--- src/rtl/cpu_pkg.sv ---
// cpu_pkg: shared fetch-state encoding and PC constants
//   fetch_state_t : REQ / WAIT / HOLD encoding of the fetch FSM
//   PC_W          : PC, address and instruction word width
//   PC_STEP       : default sequential PC increment (word-addressed memory)
//   RESET_PC      : PC value after reset, matching ProgramCounter
package cpu_pkg;
    localparam int PC_W    = 16;
    localparam int PC_STEP = 1;
    localparam logic [PC_W-1:0] RESET_PC = 16'h0000;
    typedef enum logic [1:0] {
        REQ  = 2'd0,
        WAIT = 2'd1,
        HOLD = 2'd2
    } fetch_state_t;
endpackage

--- src/rtl/fetch_unit.sv ---
// fetch_unit: instruction-fetch front end for an enable-less ProgramCounter
//   clk, reset                       : clock, asynchronous active-high reset
//   pc_cur / pc_next                 : ProgramCounter pc_out / pc_in (pc_next combinational)
//   imem_req_valid/ready/addr        : single outstanding instruction-memory request
//   imem_resp_valid/data             : one response per accepted request
//   inst_valid/ready/data/pc         : buffered instruction to decode
//   redirect_valid/target            : taken branch/jump pulse and new PC
//   halt                             : suppresses new requests
module fetch_unit
    import cpu_pkg::*;
#(
    parameter int PC_W    = cpu_pkg::PC_W,
    parameter int PC_STEP = cpu_pkg::PC_STEP
) (
    input  logic            clk,
    input  logic            reset,
    input  logic [PC_W-1:0] pc_cur,
    output logic [PC_W-1:0] pc_next,
    output logic            imem_req_valid,
    input  logic            imem_req_ready,
    output logic [PC_W-1:0] imem_req_addr,
    input  logic            imem_resp_valid,
    input  logic [PC_W-1:0] imem_resp_data,
    output logic            inst_valid,
    input  logic            inst_ready,
    output logic [PC_W-1:0] inst_data,
    output logic [PC_W-1:0] inst_pc,
    input  logic            redirect_valid,
    input  logic [PC_W-1:0] redirect_target,
    input  logic            halt
);
    fetch_state_t    r_state, w_state_d;
    logic            r_squash;
    logic            r_inst_valid;
    logic [PC_W-1:0] r_inst_data;
    logic [PC_W-1:0] r_inst_pc;
    logic [PC_W-1:0] r_req_addr;
    logic            w_hs;
    logic            w_accept;

    assign w_hs     = (r_state == REQ) && !halt && imem_req_ready;
    // A response is kept only if its request was not overtaken by a redirect,
    // whether the redirect came earlier (squash) or arrives with the response.
    assign w_accept = (r_state == WAIT) && imem_resp_valid && !r_squash && !redirect_valid;

    always_ff @(posedge clk or posedge reset) begin
        if (reset) r_state <= REQ;
        else       r_state <= w_state_d;
    end

    always_comb begin
        w_state_d = r_state;
        unique case (r_state)
            REQ:     w_state_d = w_hs ? WAIT : REQ;
            WAIT:    w_state_d = !imem_resp_valid ? WAIT : (w_accept ? HOLD : REQ);
            HOLD:    w_state_d = (redirect_valid || inst_ready) ? REQ : HOLD;
            default: w_state_d = REQ;
        endcase
    end

    // The PC register loads every cycle, so holding means feeding pc_cur back.
    always_comb begin
        imem_req_valid = (r_state == REQ) && !halt;
        imem_req_addr  = pc_cur;
        pc_next        = redirect_valid ? redirect_target :
                         w_hs           ? pc_cur + PC_W'(PC_STEP) : pc_cur;
    end

    always_ff @(posedge clk or posedge reset) begin
        if (reset) begin
            r_squash     <= 1'b0;
            r_inst_valid <= 1'b0;
            r_inst_data  <= '0;
            r_inst_pc    <= RESET_PC;
            r_req_addr   <= RESET_PC;
        end else begin
            if (w_hs) r_req_addr <= pc_cur;
            if (w_hs && redirect_valid) r_squash <= 1'b1;
            else if (r_state == WAIT) r_squash <= imem_resp_valid ? 1'b0 : (r_squash || redirect_valid);
            if (w_accept) begin
                r_inst_valid <= 1'b1;
                r_inst_data  <= imem_resp_data;
                r_inst_pc    <= r_req_addr;
            end else if (r_state == HOLD && (inst_ready || redirect_valid)) begin
                r_inst_valid <= 1'b0;
            end
        end
    end

    assign inst_valid = r_inst_valid;
    assign inst_data  = r_inst_data;
    assign inst_pc    = r_inst_pc;
endmodule
--- config.mk ---
export PLATFORM = asap7
export DESIGN_NAME = fetch_unit
export DESIGN_NICKNAME = d
export VERILOG_FILES = /design/src/rtl/cpu_pkg.sv /design/src/rtl/fetch_unit.sv
export SDC_FILE = /design/constraint.sdc
export NUM_CORES = 1
export LEC_CHECK = 0
export ABC_AREA = 0
export BUFFER_PORTS_ARGS = -buffer_cell BUFx2_ASAP7_75t_R
export CAP_MARGIN = 20
export CORE_MARGIN = 1.5
export CORE_UTILIZATION = 56
export CORNER = BC
export DETAILED_ROUTE_END_ITERATION = 8
export PLACE_DENSITY = 0.88
export SYNTH_ARGS = -nofsm -noshare
export SYNTH_HDL_FRONTEND = slang
export SYNTH_SLANG_ARGS = --single-unit
export TNS_END_PERCENT = 5
--- constraint.sdc ---
# times in ps, capacitances in fF
create_clock -name clk -period 280 [get_ports clk]
set_input_delay 56 -clock clk [delete_from_list [all_inputs] [get_ports clk]]
set_output_delay 56 -clock clk [all_outputs]
set_load 0.5 [all_outputs]
--- asap7_excerpts/config.mk ---
# From asap7/config.mk (excerpt)
# A value set with ?= is a default, which the design's own settings replace.
export DONT_USE_CELLS          = *x1p*_ASAP7* *xp*_ASAP7*
export DONT_USE_CELLS          += SDF* ICG*
export MIN_ROUTING_LAYER       ?= M2
export MIN_CLK_ROUTING_LAYER   ?= M4
export MAX_ROUTING_LAYER       ?= M7
--- asap7_excerpts/tech.lef ---
# From asap7/lef/asap7_tech_1x_201209.lef (excerpt)
LAYER M1
  TYPE ROUTING ;
  DIRECTION VERTICAL ;
  PITCH 0.036 ;
  WIDTH 0.018 ;
END M1
LAYER M2
  TYPE ROUTING ;
  DIRECTION HORIZONTAL ;
  WIDTH 0.018 ;
  PITCH 0.045 0.036 ;
END M2
LAYER M3
  TYPE ROUTING ;
  DIRECTION VERTICAL ;
  PITCH 0.036 ;
  WIDTH 0.018 ;
END M3
LAYER M4
  TYPE ROUTING ;
  DIRECTION HORIZONTAL ;
  PITCH 0.048 ;
  WIDTH 0.024 ;
END M4
LAYER M5
  TYPE ROUTING ;
  DIRECTION VERTICAL ;
  PITCH 0.048 ;
  WIDTH 0.024 ;
END M5
LAYER M6
  TYPE ROUTING ;
  DIRECTION HORIZONTAL ;
  PITCH 0.064 ;
  WIDTH 0.032 ;
END M6
LAYER M7
  TYPE ROUTING ;
  DIRECTION VERTICAL ;
  PITCH 0.064 ;
  WIDTH 0.032 ;
  TYPE ROUTING ;
  DIRECTION VERTICAL ;
END M7
# From asap7/lef/asap7sc7p5t_28_R_1x_220121a.lef (excerpt)
SITE asap7sc7p5t
  CLASS CORE ;
  SIZE 0.054 BY 0.270 ;
END asap7sc7p5t
--- asap7_excerpts/setRC.tcl ---
# From asap7/setRC.tcl (excerpt)
# kohm/um and fF/um, for estimates until the routed wires are extracted.
set_layer_rc -layer M2 -resistance 4.62311E-02 -capacitance 1.84542E-01
set_layer_rc -layer M3 -resistance 3.63251E-02 -capacitance 1.53955E-01
set_layer_rc -layer M4 -resistance 2.03083E-02 -capacitance 1.89434E-01
set_layer_rc -layer M5 -resistance 1.93005E-02 -capacitance 1.71593E-01
set_layer_rc -layer M6 -resistance 1.18619E-02 -capacitance 1.76146E-01
set_layer_rc -layer M7 -resistance 1.25311E-02 -capacitance 1.47030E-01
set_wire_rc -signal -resistance 3.23151E-02 -capacitance 1.73323E-01
set_wire_rc -clock -resistance 5.13971E-02 -capacitance 1.44549E-01
--- asap7_excerpts/cells.lib ---
/* Excerpt of the cell library that the flow read, with its values unchanged. It holds, for a
   selection of cell families, the type with the most total area after synthesis of run 1. It also
   covers part of the worst setup path after layout of run 1. Some of that path's arcs have their
   delay table, with only the index points near the path's slews and loads. Further tables are
   examples, with their first few index points only. All files have the units and conditions of the
   first. Everything else is left out. */
/* asap7/lib/NLDM/asap7sc7p5t_INVBUF_RVT_FF_nldm_220122.lib.gz */
library (asap7sc7p5t_INVBUF_RVT_FF_nldm_211120) {
  delay_model : table_lookup;
  capacitive_load_unit (1,ff);
  leakage_power_unit : "1pW";
  time_unit : "1ps";
  voltage_unit : "1V";
  nom_temperature : 0;
  nom_voltage : 0.77;
  operating_conditions (PVT_0P77V_0C) {
    process : 1;
    temperature : 0;
    voltage : 0.77;
  }
  lu_table_template (delay_template_7x7_x1) {
    variable_1 : input_net_transition;
    variable_2 : total_output_net_capacitance;
  }
  cell (BUFx2_ASAP7_75t_R) {
    area : 0.0729;
    pin (Y) {
      direction : output;
      function : "A";
      timing () {
        related_pin : "A";
        timing_sense : positive_unate;
        timing_type : combinational;
        cell_rise (delay_template_7x7_x1) {
          index_1 ("5, 10");
          index_2 ("1.44, 2.88, 5.76");
          values ( \
            "12.833, 15.1458, 19.2469", \
            "14.375, 16.6819, 20.7855" \
          );
        }
      }
    }
    pin (A) {
      direction : input;
      capacitance : 0.577042;
      rise_capacitance : 0.577042;
      fall_capacitance : 0.576706;
    }
  }
  cell (BUFx6f_ASAP7_75t_R) {
    area : 0.1458;
    pin (Y) {
      direction : output;
      function : "A";
      timing () {
        related_pin : "A";
        timing_sense : positive_unate;
        timing_type : combinational;
        cell_rise (delay_template_7x7_x1) {
          index_1 ("20, 40");
          index_2 ("2.88, 5.76");
          values ( \
            "15.2904, 17.0001", \
            "18.7636, 20.5212" \
          );
        }
      }
    }
    pin (A) {
      direction : input;
      capacitance : 1.33316;
      rise_capacitance : 1.33316;
      fall_capacitance : 1.32962;
    }
  }
  cell (INVx1_ASAP7_75t_R) {
    area : 0.04374;
    leakage_power () {
      value : 32.6162;
    }
    pin (Y) {
      direction : output;
      function : "!A";
    }
    pin (A) {
      direction : input;
      capacitance : 0.683716;
      rise_capacitance : 0.683678;
      fall_capacitance : 0.683716;
    }
  }
}
/* asap7/lib/NLDM/asap7sc7p5t_OA_RVT_FF_nldm_211120.lib.gz */
library (asap7sc7p5t_OA_RVT_FF_nldm_211120) {
  cell (OA21x2_ASAP7_75t_R) {
    area : 0.10206;
    leakage_power () {
      value : 118.393;
    }
    pin (Y) {
      direction : output;
      function : "(A1 * B) + (A2 * B)";
    }
    pin (A1) {
      direction : input;
      capacitance : 0.618357;
      rise_capacitance : 0.61012;
      fall_capacitance : 0.618357;
    }
    pin (A2) {
      direction : input;
      capacitance : 0.64849;
      rise_capacitance : 0.64849;
      fall_capacitance : 0.648421;
    }
    pin (B) {
      direction : input;
      capacitance : 0.636321;
      rise_capacitance : 0.636321;
      fall_capacitance : 0.629252;
    }
  }
}
/* asap7/lib/NLDM/asap7sc7p5t_SIMPLE_RVT_FF_nldm_211120.lib.gz */
library (asap7sc7p5t_SIMPLE_RVT_FF_nldm_250407) {
  lu_table_template (delay_template_7x7) {
    variable_1 : input_net_transition;
    variable_2 : total_output_net_capacitance;
  }
  cell (AND2x4_ASAP7_75t_R) {
    area : 0.1458;
    pin (Y) {
      direction : output;
      function : "(A * B)";
      timing () {
        related_pin : "B";
        timing_sense : positive_unate;
        timing_type : combinational;
        cell_rise (delay_template_7x7) {
          index_1 ("20, 40");
          index_2 ("2.88, 5.76");
          values ( \
            "18.0845, 20.5913", \
            "21.4356, 23.9774" \
          );
        }
      }
    }
    pin (A) {
      direction : input;
      capacitance : 1.12829;
      rise_capacitance : 1.12829;
      fall_capacitance : 1.10568;
    }
    pin (B) {
      direction : input;
      capacitance : 1.0873;
      rise_capacitance : 1.08537;
      fall_capacitance : 1.0873;
    }
  }
  cell (AND4x1_ASAP7_75t_R) {
    area : 0.10206;
    pin (Y) {
      direction : output;
      function : "(A * B * C * D)";
      timing () {
        related_pin : "D";
        timing_sense : positive_unate;
        timing_type : combinational;
        cell_rise (delay_template_7x7) {
          index_1 ("5, 10, 20");
          index_2 ("0.72, 1.44, 2.88");
          values ( \
            "21.5407, 24.4278, 29.2699", \
            "22.1376, 25.022, 29.858", \
            "23.1777, 26.0617, 30.894" \
          );
        }
      }
    }
    pin (A) {
      direction : input;
      capacitance : 0.65759;
      rise_capacitance : 0.656388;
      fall_capacitance : 0.65759;
    }
    pin (B) {
      direction : input;
      capacitance : 0.613859;
      rise_capacitance : 0.613859;
      fall_capacitance : 0.603316;
    }
    pin (C) {
      direction : input;
      capacitance : 0.612111;
      rise_capacitance : 0.612111;
      fall_capacitance : 0.600632;
    }
    pin (D) {
      direction : input;
      capacitance : 0.630056;
      rise_capacitance : 0.630056;
      fall_capacitance : 0.617848;
    }
  }
  cell (AND5x1_ASAP7_75t_R) {
    area : 0.11664;
    pin (Y) {
      direction : output;
      function : "(A * B * C * D * E)";
      timing () {
        related_pin : "C";
        timing_sense : positive_unate;
        timing_type : combinational;
        cell_rise (delay_template_7x7) {
          index_1 ("5, 10");
          index_2 ("5.76, 11.52");
          values ( \
            "42.0192, 57.9313", \
            "42.8791, 58.7997" \
          );
        }
      }
    }
    pin (A) {
      direction : input;
      capacitance : 0.565781;
      rise_capacitance : 0.563914;
      fall_capacitance : 0.565781;
    }
    pin (B) {
      direction : input;
      capacitance : 0.521039;
      rise_capacitance : 0.521039;
      fall_capacitance : 0.510908;
    }
    pin (C) {
      direction : input;
      capacitance : 0.519626;
      rise_capacitance : 0.519626;
      fall_capacitance : 0.508592;
    }
    pin (D) {
      direction : input;
      capacitance : 0.519304;
      rise_capacitance : 0.519304;
      fall_capacitance : 0.507665;
    }
    pin (E) {
      direction : input;
      capacitance : 0.560405;
      rise_capacitance : 0.560405;
      fall_capacitance : 0.547897;
    }
  }
  cell (NAND2x1_ASAP7_75t_R) {
    area : 0.08748;
    cell_leakage_power : 73.0228;
    leakage_power () {
      value : 73.0228;
    }
    pin (Y) {
      direction : output;
      function : "(!A) + (!B)";
    }
    pin (A) {
      direction : input;
      capacitance : 1.07898;
      rise_capacitance : 1.07898;
      fall_capacitance : 1.04531;
    }
    pin (B) {
      direction : input;
      capacitance : 1.08055;
      rise_capacitance : 1.07894;
      fall_capacitance : 1.08055;
    }
  }
  cell (OR3x1_ASAP7_75t_R) {
    area : 0.08748;
    pin (Y) {
      direction : output;
      function : "(A) + (B) + (C)";
      timing () {
        related_pin : "A";
        timing_sense : positive_unate;
        timing_type : combinational;
        cell_rise (delay_template_7x7) {
          index_1 ("10, 20");
          index_2 ("0.72, 1.44, 2.88");
          values ( \
            "11.3922, 13.4754, 17.3826", \
            "13.3136, 15.4268, 19.3875" \
          );
        }
      }
    }
    pin (A) {
      direction : input;
      capacitance : 0.653695;
      rise_capacitance : 0.653695;
      fall_capacitance : 0.652467;
    }
    pin (B) {
      direction : input;
      capacitance : 0.613187;
      rise_capacitance : 0.60146;
      fall_capacitance : 0.613187;
    }
    pin (C) {
      direction : input;
      capacitance : 0.646268;
      rise_capacitance : 0.633163;
      fall_capacitance : 0.646268;
    }
  }
}
/* asap7/lib/NLDM/asap7sc7p5t_SEQ_RVT_FF_nldm_220123.lib */
library (asap7sc7p5t_SEQ_RVT_FF_nldm_220123) {
  lu_table_template (delay_template_7x7) {
    variable_1 : input_net_transition;
    variable_2 : total_output_net_capacitance;
  }
  power_lut_template (passive_power_template_7x1) {
    variable_1 : input_transition_time;
  }
  cell (DFFASRHQNx1_ASAP7_75t_R) {
    area : 0.37908;
    leakage_power () {
      value : 190.671;
    }
    pin (QN) {
      direction : output;
      function : "IQN";
      timing () {
        related_pin : "CLK";
        timing_sense : non_unate;
        timing_type : rising_edge;
        cell_rise (delay_template_7x7) {
          index_1 ("10, 20, 40, 80");
          index_2 ("1.44, 2.88, 5.76, 11.52");
          values ( \
            "42.001, 47.8334, 57.5094, 74.0094", \
            "44.7092, 50.5411, 60.2201, 76.7139", \
            "48.6359, 54.4694, 64.1477, 80.6348", \
            "53.786, 59.6159, 69.2883, 85.7843" \
          );
        }
      }
    }
    pin (CLK) {
      direction : input;
      capacitance : 0.503152;
      rise_capacitance : 0.503152;
      fall_capacitance : 0.502958;
      internal_power () {
        when : "(!D * !RESETN * !SETN * !QN)";
        rise_power (passive_power_template_7x1) {
          index_1 ("5, 10, 20");
          values ( \
            "0.3345, 0.32966, 0.324972" \
          );
        }
      }
    }
    pin (D) {
      direction : input;
      capacitance : 0.623429;
      rise_capacitance : 0.623429;
      fall_capacitance : 0.620511;
    }
    pin (RESETN) {
      direction : input;
      capacitance : 0.802909;
      rise_capacitance : 0.802909;
      fall_capacitance : 0.800303;
    }
    pin (SETN) {
      direction : input;
      capacitance : 1.16446;
      rise_capacitance : 1.16211;
      fall_capacitance : 1.16446;
    }
    ff (IQN,IQNN) {
      clear : "!SETN";
      clocked_on : "CLK";
      next_state : "!D";
      preset : "!RESETN";
    }
  }
}
# Word level (Yosys, flattened, before mapping)
# Index checks and enable logic that the tools add are counted.
[word_totals]
input_bits = 55
wordCells = 36
output_inout_bits = 66
reg_bits = 52
[op_classes]
n_addsub = 1
n_eq_ne = 2
n_mux = 12
reduce_logical = 15
[op_table]
columns = ["operator", "n"]
rows = [
  ["2-to-1 mux 16 bit", 2],
  ["adder 16 x 1 -> 16 bit, second input constant", 1],
  ["logical AND 1 bit", 7],
  ["2-to-1 mux 1 bit", 6],
  ["2-to-1 mux 2 bit", 3],
  ["one-hot mux 2 bit (3 select lines)", 1],
  ["nonzero test 2 bit", 2],
  ["zero test 1 bit", 3],
  ["equality test 2 x 1 -> 1 bit, second input constant", 1],
  ["equality test 2 bit, second input constant", 1],
  ["zero test 2 bit", 1],
  ["logical OR 1 bit", 2],
]

# Depth between registers and ports, before layout
# Gate-level depths: netlist of run 1.
[depth]
depth_word = 7
ltp_mapped = 6

# Worst setup path before layout of run 1
# OpenSTA, ideal clock, no wires.
[synth_path]
path_type = "in2out"
startpoint = "input port pc_cur[7]"
endpoint = "output port pc_next[15]"
path_slack_ps = 57.6
stages = 5
arrival_time_ps = 166.4
cell_sequence = "BUFx4f AND4x1 AND3x2 AND5x1 OR3x2"
[synth_between]
elab_chain_cells = 3
[synth_lines]
columns = ["item", "line", "source"]
rows = [
  ["from (decl)", "fetch_unit.sv:17", "input logic [PC_W-1:0] pc_cur,"],
  ["adder 16 x 1 -> 16 bit", "fetch_unit.sv:66", "w_hs ? pc_cur + PC_W'(PC_STEP) : pc_cur;"],
  ["2-to-1 mux 16 bit", "fetch_unit.sv:66", ""],
  ["2-to-1 mux 16 bit", "fetch_unit.sv:65", "pc_next = redirect_valid ? redirect_target :"],
  ["to (decl)", "fetch_unit.sv:18", "output logic [PC_W-1:0] pc_next,"],
]
# Every way passes these cells.

# Final worst setup path of run 1
[layout_path]
startpoint = "register r_state[1]"
endpoint = "output port pc_next[14]"
[layout_between]
elab_chain_cells = 5
[layout_lines]
columns = ["item", "line", "source"]
rows = [
  ["from (decl)", "fetch_unit.sv:32", "fetch_state_t r_state, w_state_d;"],
  ["from (signal assigned)", "fetch_unit.sv:48", "else r_state <= w_state_d;"],
  ["zero test 2 bit", "fetch_unit.sv:41", "assign w_hs = (r_state == REQ) && !halt && imem_req_ready;"],
  ["logical AND 1 bit (2 in series)", "fetch_unit.sv:41", ""],
  ["2-to-1 mux 16 bit", "fetch_unit.sv:66", ""],
  ["2-to-1 mux 16 bit", "fetch_unit.sv:65", ""],
]
# Every way passes these cells.

# Cells and area after synthesis of run 1, for the excerpt's cell types
[synth_cell_usage]
columns = ["lib_cell", "n", "total_area_um2"]
rows = [
  ["DFFASRHQNx1", 52, 19.712],
  ["OA21x2", 48, 4.899],
  ["NAND2x1", 38, 3.324],
  ["INVx1", 51, 2.231],
  ["BUFx2", 24, 1.750],
  ["AND4x1", 11, 1.123],
  ["AND5x1", 6, 0.700],
  ["BUFx6f", 2, 0.292],
  ["OR3x1", 2, 0.175],
  ["other types (26)", 91, 9.769],
  ["total", 325, 43.973],
]

# Slew, load and delay along the final worst setup path of run 1
# Loads are pin plus wire capacitance. Wire resistance can move a delay away from a plain table lookup.
[layout_launch]
path_type = "reg2out"
launch_clock_arrival_ps = 42.2
[layout_path_arcs]
columns = ["lib_cell", "arc", "edges", "input_wire_delay_ps", "input_transition_ps", "fanout", "load_cap_fF", "cell_delay_ps"]
rows = [
  ["DFFASRHQNx1", "CLK to QN", "rise to rise", 0.0, 33.3, 4, 3.63, 55.5],
  ["AND2x4", "B to Y", "rise to rise", 0.3, 32.4, 5, 3.39, 20.5],
  ["AND4x1", "D to Y", "rise to rise", 0.2, 9.7, 2, 2.59, 28.7],
  ["BUFx6f", "A to Y", "rise to rise", 0.2, 22.1, 6, 4.60, 16.5],
  ["AND5x1", "C to Y", "rise to rise", 0.3, 8.7, 1, 0.80, 28.9],
  ["OR3x1", "A to Y", "rise to rise", 0.1, 12.7, 1, 0.73, 11.9],
  ["BUFx2", "A to Y", "rise to rise", 0.1, 7.0, 1, 0.95, 12.6],
]
[layout_path_end]
arrival_time_ps = 218.2
required_time_ps = 224.0
path_slack_ps = 5.8

==> impl_metrics.json, run 1 <==
{
  "max-slew-margin-rel_pct": 71.4,
  "hp-class": "primary input to flip-flop",
  "htree_levels": 2,
  "crit_arrival_ps": 218,
  "netlist-cell-type-count": 35,
  "postPlaceCellArea_um2": 55.0,
  "r2r_end": "r_req_addr[3]$_DFFE_PP0P_",
  "syn_area_per_cell_um2": 0.135,
  "netlist_instances": 325,
  "core_area_um2": 76.0,
  "netlist_area_um2": 44.0,
  "r2r_start": "r_state[0]$_DFF_PP0_",
  "finalMaxSlewViolations": 0,
  "routabilityCongestion": 0.551,
  "die_area_um2": 141,
  "wl_per_cell_um": 1.86,
  "first_pass_iters": 3,
  "grt_max_degree": 49,
  "min_period_over_period_pct": 97.9,
  "clk_latency_ps": 42,
  "drtAntennaViolNets": 0,
  "worstMarginPinSlew_ps": 91.5,
  "max_cap_violations": 0,
  "wirelength_um": 1030,
  "grtUsageTotal_pct": 8.74,
  "detail_route.iter0.violations": 102,
  "cp_max_fo": 6,
  "vias": 3485,
  "drc": 0,
  "hp-start": "inst_ready",
  "layout_min_cycle_time_ps": 274,
  "grt_pass1_vias": 3249,
  "fmax_ghz": 3.65,
  "die_height_um": 11.9,
  "area_delta_synth_final_pct": 29.2,
  "placementRows": 32,
  "dpl.hpwl_um": 802,
  "start_kind": "flip-flop",
  "leakage_nw": 29.5,
  "finalPower_mw": 1.09,
  "numCtsBuffers": 5,
  "grt_overflow": 0,
  "setup_viol": 0,
  "ys_warn_count": 1,
  "cts_root_buffer": "BUFx2",
  "crit_type": "flip-flop to output pin",
  "vdd_ir_drop_max_uv": 4450,
  "port_buffers": 120,
  "num_antenna_cells": 0,
  "clockBufferDepth": 2,
  "synth-seq-cells": 52,
  "status": "complete, no violations",
  "fin_ws_ps": 5.81,
  "grt_pass1_wl_um": 1570,
  "crit_path_end_kind": "output pin",
  "nets": 541,
  "pre_cts_slack_ps": 17.0,
  "hold_path_end": "r_state[1]$_DFF_PP0_",
  "finalHoldViolCount": 0,
  "nFillCells": 429,
  "rr_worst_depth": 7,
  "ff2ff_setup_slack_ps": 62,
  "hold_depth": 3,
  "fin_util_pct": 74.7,
  "clock_sinks": 52,
  "finClkSkew_ps": 4.19,
  "fin_area_um2": 56.8,
  "p_per_area_nw_per_um2": 19200,
  "rsz0062_at_grt": "yes",
  "worst_ep_required_time_ps": 224,
  "cts_tree": "done",
  "io_pins": 121,
  "ys_seq_area_share_pct": 44.8,
  "path_clk_slew_ps": 33,
  "die_w_um": 11.9,
  "vias_per_cell": 6.32,
  "initial_utilization_pct": 57.8,
  "drive_gt1_share_pct": 50.1
}
metal layers:
metal,track usage [%],part of all wire (%),routed length [µm],vias to the layer above
M3,17.6,48,487,299
M4,4.25,14,146,75
M5,3.61,7.1,73,0
M7,0,0,0,-
M6,0,0,0,0
M2,17.5,31,317,1801
M1,-,-,-,1310
synthesized netlist by cell type:
cell / instances / area, µm²
AND5x1: 6 / 0.700
XOR2x1: 2 / 0.350
AOI21x1: 5 / 0.583
OR3x2: 2 / 0.204
OA21x2: 48 / 4.90
AND3x2: 1 / 0.102
BUFx4f: 1 / 0.117
XNOR2x2: 1 / 0.160
AOI211x1: 1 / 0.175
DFFASRHQNx1: 52 / 19.7
AND4x1: 11 / 1.12
BUFx2: 24 / 1.75
OR3x1: 2 / 0.175
BUFx4: 2 / 0.204
OA31x2: 4 / 0.875
OAI21x1: 2 / 0.233
AO32x1: 1 / 0.117
AO21x1: 7 / 0.612
BUFx6f: 2 / 0.292
AO221x2: 3 / 0.481
NOR2x1: 2 / 0.175
BUFx3: 5 / 0.437
AND3x1: 6 / 0.525
OR5x1: 1 / 0.117
OR4x1: 2 / 0.204
AO22x1: 2 / 0.262
AND4x2: 1 / 0.117
INVx1: 51 / 2.23
XOR2x2: 2 / 0.321
OR2x2: 20 / 1.75
TIEHIx1: 1 / 0.0437
AND2x2: 14 / 1.22
NAND2x1: 38 / 3.32
OA211x2: 2 / 0.233
AO221x1: 1 / 0.146
worst max-delay path by stage:
stage / slack [ps] / endpoint / cells past startpoint / start
floorplan: 58 / pc_next[15] / 5 / pc_cur[7]
global placement: 18 / pc_next[10] / 7 / imem_req_ready
CTS: 1 / pc_next[8] / 6 / r_state[1]$_DFF_PP0_
global route: -1 / pc_next[14] / 6 / r_state[1]$_DFF_PP0_
finish: 6 / pc_next[14] / 6 / r_state[1]$_DFF_PP0_
detailed placement: 17 / pc_next[10] / 7 / imem_req_ready
placed cells by master, fill, tap and decap left out:
| master | count |
|---|---|
| OA21x2 | 48 |
| DFFASRHQNx1 | 52 |
| TIEHIx1 | 52 |
| AO21x1 | 7 |
| AND2x2 | 13 |
| AND5x2 | 1 |
| AOI211x1 | 1 |
| AND4x2 | 1 |
| OR5x1 | 1 |
| BUFx3 | 13 |
| AOI21x1 | 5 |
| BUFx6f | 3 |
| OA31x2 | 4 |
| OAI21x1 | 2 |
| AO221x1 | 1 |
| INVx1 | 51 |
| OR4x1 | 2 |
| AND3x2 | 1 |
| AO22x1 | 2 |
| NAND2x1 | 38 |
| AND4x1 | 11 |
| OR3x1 | 2 |
| BUFx12 | 2 |
| INVx5 | 1 |
| OR2x2 | 20 |
| XNOR2x2 | 1 |
| OA211x2 | 2 |
| AO221x2 | 3 |
| XOR2x1 | 2 |
| OR3x2 | 2 |
| BUFx2 | 126 |
| NOR2x1 | 2 |
| AO32x1 | 1 |
| XOR2x2 | 2 |
| AND3x1 | 6 |
| AND2x4 | 1 |
| AND5x1 | 5 |
worst max-delay path: stages (launching register included):
cell         delay [ps]
DFFASRHQNx1          56
AND2x4               21
AND4x1               29
BUFx6f               16
AND5x1               29
OR3x1                12
BUFx2                13
final cells by class:
| cell class | instances | area, µm² | area share [%] |
|---|---|---|---|
| tie | 52 | 2.27 | 4.00 |
| sequential | 52 | 19.7 | 34.7 |
| multi-input combinational | 187 | 19.4 | 34.2 |
| inverter | 51 | 2.23 | 3.93 |
| clock buffer | 7 | 0.831 | 1.46 |
| clock inverter | 1 | 0.102 | 0.180 |
| timing repair buffer | 137 | 10.4 | 18.3 |
| tap | 64 | 1.87 | 3.28 |
kinds of logic after synthesis:
logic type                synth area share, %
buffers and inverters                    11.4
other                                  0.0995
DFF                                      44.8
AOI/OAI and AO/OA                        19.6
xor gates and xnor gates                 1.89
and+or+nand+nor                          22.1
sequential cells by signal, summed over array words and instances (netlist names):
register,cells
r_squash,1
r_state,2
inst_data,16
r_req_addr,16
inst_pc,16
inst_valid,1
stage by stage:
step | instances | TNS (ps) | hold WS, ps
after global placement | 536 | 0 | 38.1
after CTS | 547 | 0 | 24.9
after floorplan | 376 | 0 | 37.0
after global routing | 551 | -1.11 | 22.3
final | 551 | 0 | 25.3
after detailed placement | 536 | 0 | 38.2
power breakdown:
group          leakage, nW  switching, mW  internal (mW)  total, mW
clock network        0.756         0.0901         0.0766      0.167
logic                 22.4          0.176          0.254      0.430
registers             6.34         0.0497          0.445      0.495
total                 29.5          0.316          0.776       1.09
what timing repair did:
action | in CTS | in global routing
resized for setup | 5 | 2
hold buffers | 0 | 0
cloned | 1 | 1
pin swaps | 0 | 3
setup buffers | 2 | 3
endpoints found under the setup margin | 8 | 9
Power figures use the tool's default switching activity.
==> run 2: changes to the inputs <==
--- a/config.mk
+++ b/config.mk
@@ -15,2 +15,3 @@
 export PLACE_DENSITY = 0.88
+export SETUP_SLACK_MARGIN = 15.0
 export SYNTH_ARGS = -nofsm -noshare
--- a/constraint.sdc
+++ b/constraint.sdc
@@ -4,2 +4,2 @@
 set_output_delay 56 -clock clk [all_outputs]
-set_load 0.5 [all_outputs]
+set_load 2 [all_outputs]
==> impl_metrics.json, run 2 (same netlist as run 1, synthesis figures left out) <==
{
  "min_period_over_period_pct": 96.8,
  "io_pins": 121,
  "p_int_uw": 778,
  "die_height_um": 11.9,
  "mostFrequentLayoutCell": "BUFx2",
  "htree_levels": 2,
  "path_clk_slew_ps": 33,
  "cts_root_buffer": "BUFx2",
  "placementRows": 32,
  "grtUsageTotal_pct": 8.66,
  "final_cell_mix": "BUFx2, DFFASRHQNx1, TIEHIx1, INVx1, OA21x2",
  "wirelength_um": 990,
  "rr_worst_depth": 6,
  "hp-start": "inst_ready",
  "crit_path_end_kind": "output pin",
  "die_area_um2": 141,
  "leakage_nw": 29.7,
  "clk_latency_ps": 42,
  "hold_path_end": "r_state[1]$_DFF_PP0_",
  "finalSetupTns_ps": 0,
  "pwr-share-clk_pct": 14.5,
  "crit_type": "flip-flop to output pin",
  "r2r_start": "r_state[0]$_DFF_PP0_",
  "status": "complete, no violations",
  "drtAntennaViolNets": 0,
  "m4_length_um": 149,
  "grt_pass1_vias": 3234,
  "start_kind": "flip-flop",
  "vias_per_cell": 6.32,
  "cts_hold_buf": 0,
  "timing.critical_path.cells": "AND2x2, AND5x2, BUFx6f, AOI211x1, OR3x2, BUFx3",
  "fmax_ghz": 3.69,
  "area_delta_synth_final_pct": 29.8,
  "dpl.hpwl_um": 779,
  "hp-class": "primary input to flip-flop",
  "initial_utilization_pct": 57.8,
  "cp_max_fo": 5,
  "seqPwrFrac_pct": 43.0,
  "finalMaxSlewViolations": 0,
  "drc": 0,
  "worstMarginPinSlew_ps": 88.5,
  "finClkSkew_ps": 3.71,
  "setup_viol": 0,
  "nets": 540,
  "grt_max_degree": 49,
  "p_comb_share_pct": 42.5,
  "port_buffers": 120,
  "rsz0062_at_grt": "yes",
  "r2r_end": "r_req_addr[5]$_DFFE_PP0P_",
  "critPathLaunch": "r_state[1]$_DFF_PP0_",
  "whs_ps": 26.0,
  "pre_cts_slack_ps": 21.0,
  "detail_route.iter0.violations": 102,
  "vdd_ir_drop_max_uv": 5430,
  "switching_share_pct": 32.3,
  "fin_ws_ps": 8.91,
  "core_area_um2": 76.0,
  "grt_overflow": 0,
  "postPlaceCellArea_um2": 55.0,
  "clockBufferDepth": 2,
  "layout_min_cycle_time_ps": 271,
  "num_antenna_cells": 0,
  "max_stage_delay_ps": 53,
  "ff2ff_setup_slack_ps": 76,
  "grt_pass1_wl_um": 1560,
  "worst_ep_required_time_ps": 224,
  "p_sw_uw": 371,
  "clock_sinks": 52,
  "finalPower_mw": 1.15,
  "wl_m3_um": 463,
  "max-slew-margin-rel_pct": 72.3,
  "cp_slowest_cell": "DFFASRHQNx1",
  "finalHoldViolCount": 0,
  "first_pass_iters": 4,
  "max_cap_violations": 0,
  "drive_gt1_share_pct": 50.2,
  "routabilityCongestion": 0.567,
  "hold_depth": 3,
  "wl_m2_um": 300,
  "crit_arrival_ps": 215,
  "cts_tree": "done",
  "vias": 3476,
  "die_w_um": 11.9,
  "fin_area_um2": 57.1,
  "numCtsBuffers": 5,
  "wl_per_cell_um": 1.80,
  "p_per_area_nw_per_um2": 20100
}
==> run 2: worst max path at each step <==
stage | endpoint | slack (ps)
final | pc_next[15] | 9
after global routing | pc_next[11] | 1
after CTS | pc_next[11] | 9
after detailed placement | pc_next[15] | 21
after global placement | pc_next[15] | 21
after floorplan | pc_next[14] | 55
==> run 2: stage by stage <==
stage	std cells	utilization [%]
after global placement	536	72.3
after detailed placement	536	72.3
final	550	75.0
after global routing	550	75.0
after CTS	550	75.0
after floorplan	376	-
==> run 2: final cells by class <==
type	instances	area (µm²)
multi-input combinational	187	19.6
timing repair buffer	136	10.5
sequential	52	19.7
tie	52	2.27
clock buffer	7	0.831
inverter	51	2.23
tap	64	1.87
fill	401	19.0
clock inverter	1	0.102
==> run 2: timing repair <==
item	in CTS	in global routing
gates resized for setup	14	0
cloned	2	0
setup buffers	4	0
pin swaps	5	1
setup endpoints to repair	14	14
==> run 2: power groups by stage <==
stage	clock, mW	combinational [mW]	sequential (mW)
final	0.166	0.489	0.494
after global placement	0	0.481	0.503
after CTS	0.167	0.494	0.494
after detailed placement	0	0.487	0.504
after floorplan	0	0.325	0.500
after global routing	0.175	0.515	0.500
==> run 2: per-layer routing <==
layer / vias up / track usage, %
M6: 0 / 0
M7: - / 0
M2: 1819 / 17.4
M1: 1308 / -
M5: 2 / 3.49
M3: 266 / 17.0
M4: 81 / 4.80
==> run 2: critical path, delay by kind of cell (launching register included) <==
family	cells	cell delay (ps)
AO/OA/AOI/OAI	1	13
buffers and inverters	2	31
flip-flops	1	53
AND/OR/NAND/NOR	3	75
==> run 3: changes to the inputs <==
- CORE_UTILIZATION: 56 -> 52
- PLACE_DENSITY: 0.88 -> 0.83
- clock period: 280 -> 270 ps (I/O delays scaled with it)
==> impl_metrics.json, run 3 (same netlist as run 1, synthesis figures left out) <==
{
  "die_height_um": 12.2,
  "drc": 0,
  "max_cap_violations": 0,
  "postPlaceCellArea_um2": 55.1,
  "timing.critical_path.cells": "AND2x4, AND4x1, BUFx6f, BUFx3, NOR2x1, AO22x1, BUFx2",
  "clockBufferDepth": 2,
  "initial_utilization_pct": 53.8,
  "rr_worst_depth": 6,
  "placementRows": 33,
  "numCtsBuffers": 5,
  "max_stage_delay_ps": 55,
  "detail_route.iter0.violations": 71,
  "worst_ep_required_time_ps": 216,
  "final_cell_mix": "BUFx2, DFFASRHQNx1, TIEHIx1, INVx1, OA21x2",
  "vias_per_cell": 6.11,
  "hp-class": "primary input to flip-flop",
  "grt_overflow": 0,
  "finalPower_mw": 1.17,
  "wl_m2_um": 369,
  "max-slew-margin-rel_pct": 62.4,
  "wl_per_cell_um": 1.80,
  "worstMarginPinSlew_ps": 120,
  "grt_max_degree": 53,
  "port_buffers": 120,
  "num_antenna_cells": 0,
  "hold_path_end": "r_state[1]$_DFF_PP0_",
  "grtUsageTotal_pct": 8.11,
  "wl_m3_um": 446,
  "crit_family": "flip-flops",
  "grt_pass1_vias": 3275,
  "grt_pass1_wl_um": 1620,
  "finClkSkew_ps": 4.38,
  "start_kind": "flip-flop",
  "fin_area_um2": 57.9,
  "nets": 545,
  "mostFrequentLayoutCell": "BUFx2",
  "crit_type": "flip-flop to output pin",
  "vias": 3404,
  "dpl.hpwl_um": 765,
  "die_area_um2": 149,
  "p_per_area_nw_per_um2": 20200,
  "wirelength_um": 1000,
  "die_w_um": 12.2,
  "rsz0062_at_grt": "yes",
  "core_area_um2": 81.8,
  "r2r_start": "r_state[1]$_DFF_PP0_",
  "r2r_end": "r_req_addr[10]$_DFFE_PP0P_",
  "drtAntennaViolNets": 0,
  "clock_sinks": 52,
  "crit_arrival_ps": 215,
  "cts_root_buffer": "BUFx2",
  "setup_viol": 0,
  "cts_tree": "done",
  "m4_length_um": 155,
  "routabilityCongestion": 0.542,
  "min_period_over_period_pct": 99.6,
  "fmax_ghz": 3.72,
  "drive_gt1_share_pct": 50.9,
  "ff2ff_setup_slack_ps": 63,
  "cp_slowest_cell": "DFFASRHQNx1",
  "crit_path_end_kind": "output pin",
  "finalHoldViolCount": 0,
  "path_clk_slew_ps": 33,
  "area_delta_synth_final_pct": 31.6,
  "vdd_ir_drop_max_uv": 5150,
  "io_pins": 121,
  "clk_latency_ps": 42,
  "cp_max_fo": 6,
  "hold_depth": 3,
  "crit_buf_inv": 3,
  "first_pass_iters": 4,
  "status": "complete, no violations",
  "layout_min_cycle_time_ps": 269,
  "finalMaxSlewViolations": 0,
  "leakage_nw": 30.4,
  "htree_levels": 2,
  "hp-start": "inst_ready"
}
[run 3: final cells by class]
class | instances | area, µm²
Clock buffer | 7 | 0.612
Clock inverter | 1 | 0.0875
Fill cell | 470 | 23.9
Inverter | 51 | 2.23
Multi-Input combinational cell | 187 | 19.8
Sequential cell | 52 | 19.7
Tap cell | 66 | 1.92
Tie cell | 52 | 2.27
Timing Repair Buffer | 141 | 11.3
[run 3: layer usage]
metal / vias to the layer above / GRT usage (%) / part of all wire (%)
M3: 231 / 15.0 / 44
M5: 0 / 1.86 / 3.3
M6: 0 / 0 / 0
M2: 1808 / 18.1 / 37
M7: - / 0 / 0
M4: 47 / 5.08 / 15
M1: 1318 / - / -
[run 3: through the flow]
stage | std cells | TNS [ps] | utilization [%] | hold slack (ps) | setup WS [ps]
final | 557 | 0 | 70.7 | 25.5 | 1.15
after global routing | 557 | -33.3 | 70.7 | 22.4 | -5.08
after CTS | 555 | 0 | 69.9 | 24.6 | 0.189
after detailed placement | 538 | 0 | 67.3 | 39.1 | 12.2
after global placement | 538 | 0 | 67.3 | 38.5 | 12.5
after floorplan | 376 | 0 | - | 37.0 | 48.6
[run 3: worst max path at each step]
stage	from	endpoint	slack, ps	cells past startpoint
after floorplan	pc_cur[7]	pc_next[14]	49	5
after global placement	pc_cur[0]	pc_next[15]	12	7
after detailed placement	pc_cur[0]	pc_next[15]	12	7
after CTS	r_state[1]$_DFF_PP0_	pc_next[5]	0.2	6
after global routing	r_state[0]$_DFF_PP0_	pc_next[13]	-5	7
final	r_state[1]$_DFF_PP0_	pc_next[3]	1	7
[run 3: what timing repair did]
item	in CTS	in global routing
gates cloned	2	0
hold buffers	0	0
setup endpoints to repair	15	16
setup buffers	7	2
resized for setup	14	14
hold endpoints to repair	0	0
pin swaps	6	8
[run 3: power by group]
group | internal, mW | total, mW | switching, mW
clock | 0.0494 | 0.140 | 0.0903
combinational | 0.272 | 0.516 | 0.244
sequential | 0.462 | 0.512 | 0.0500
total | 0.783 | 1.17 | 0.385
[run 3: tightest hold or removal path, stage by stage]
cell and delay (ps):
BUFx2 11, OR4x1 12, NAND2x1 5
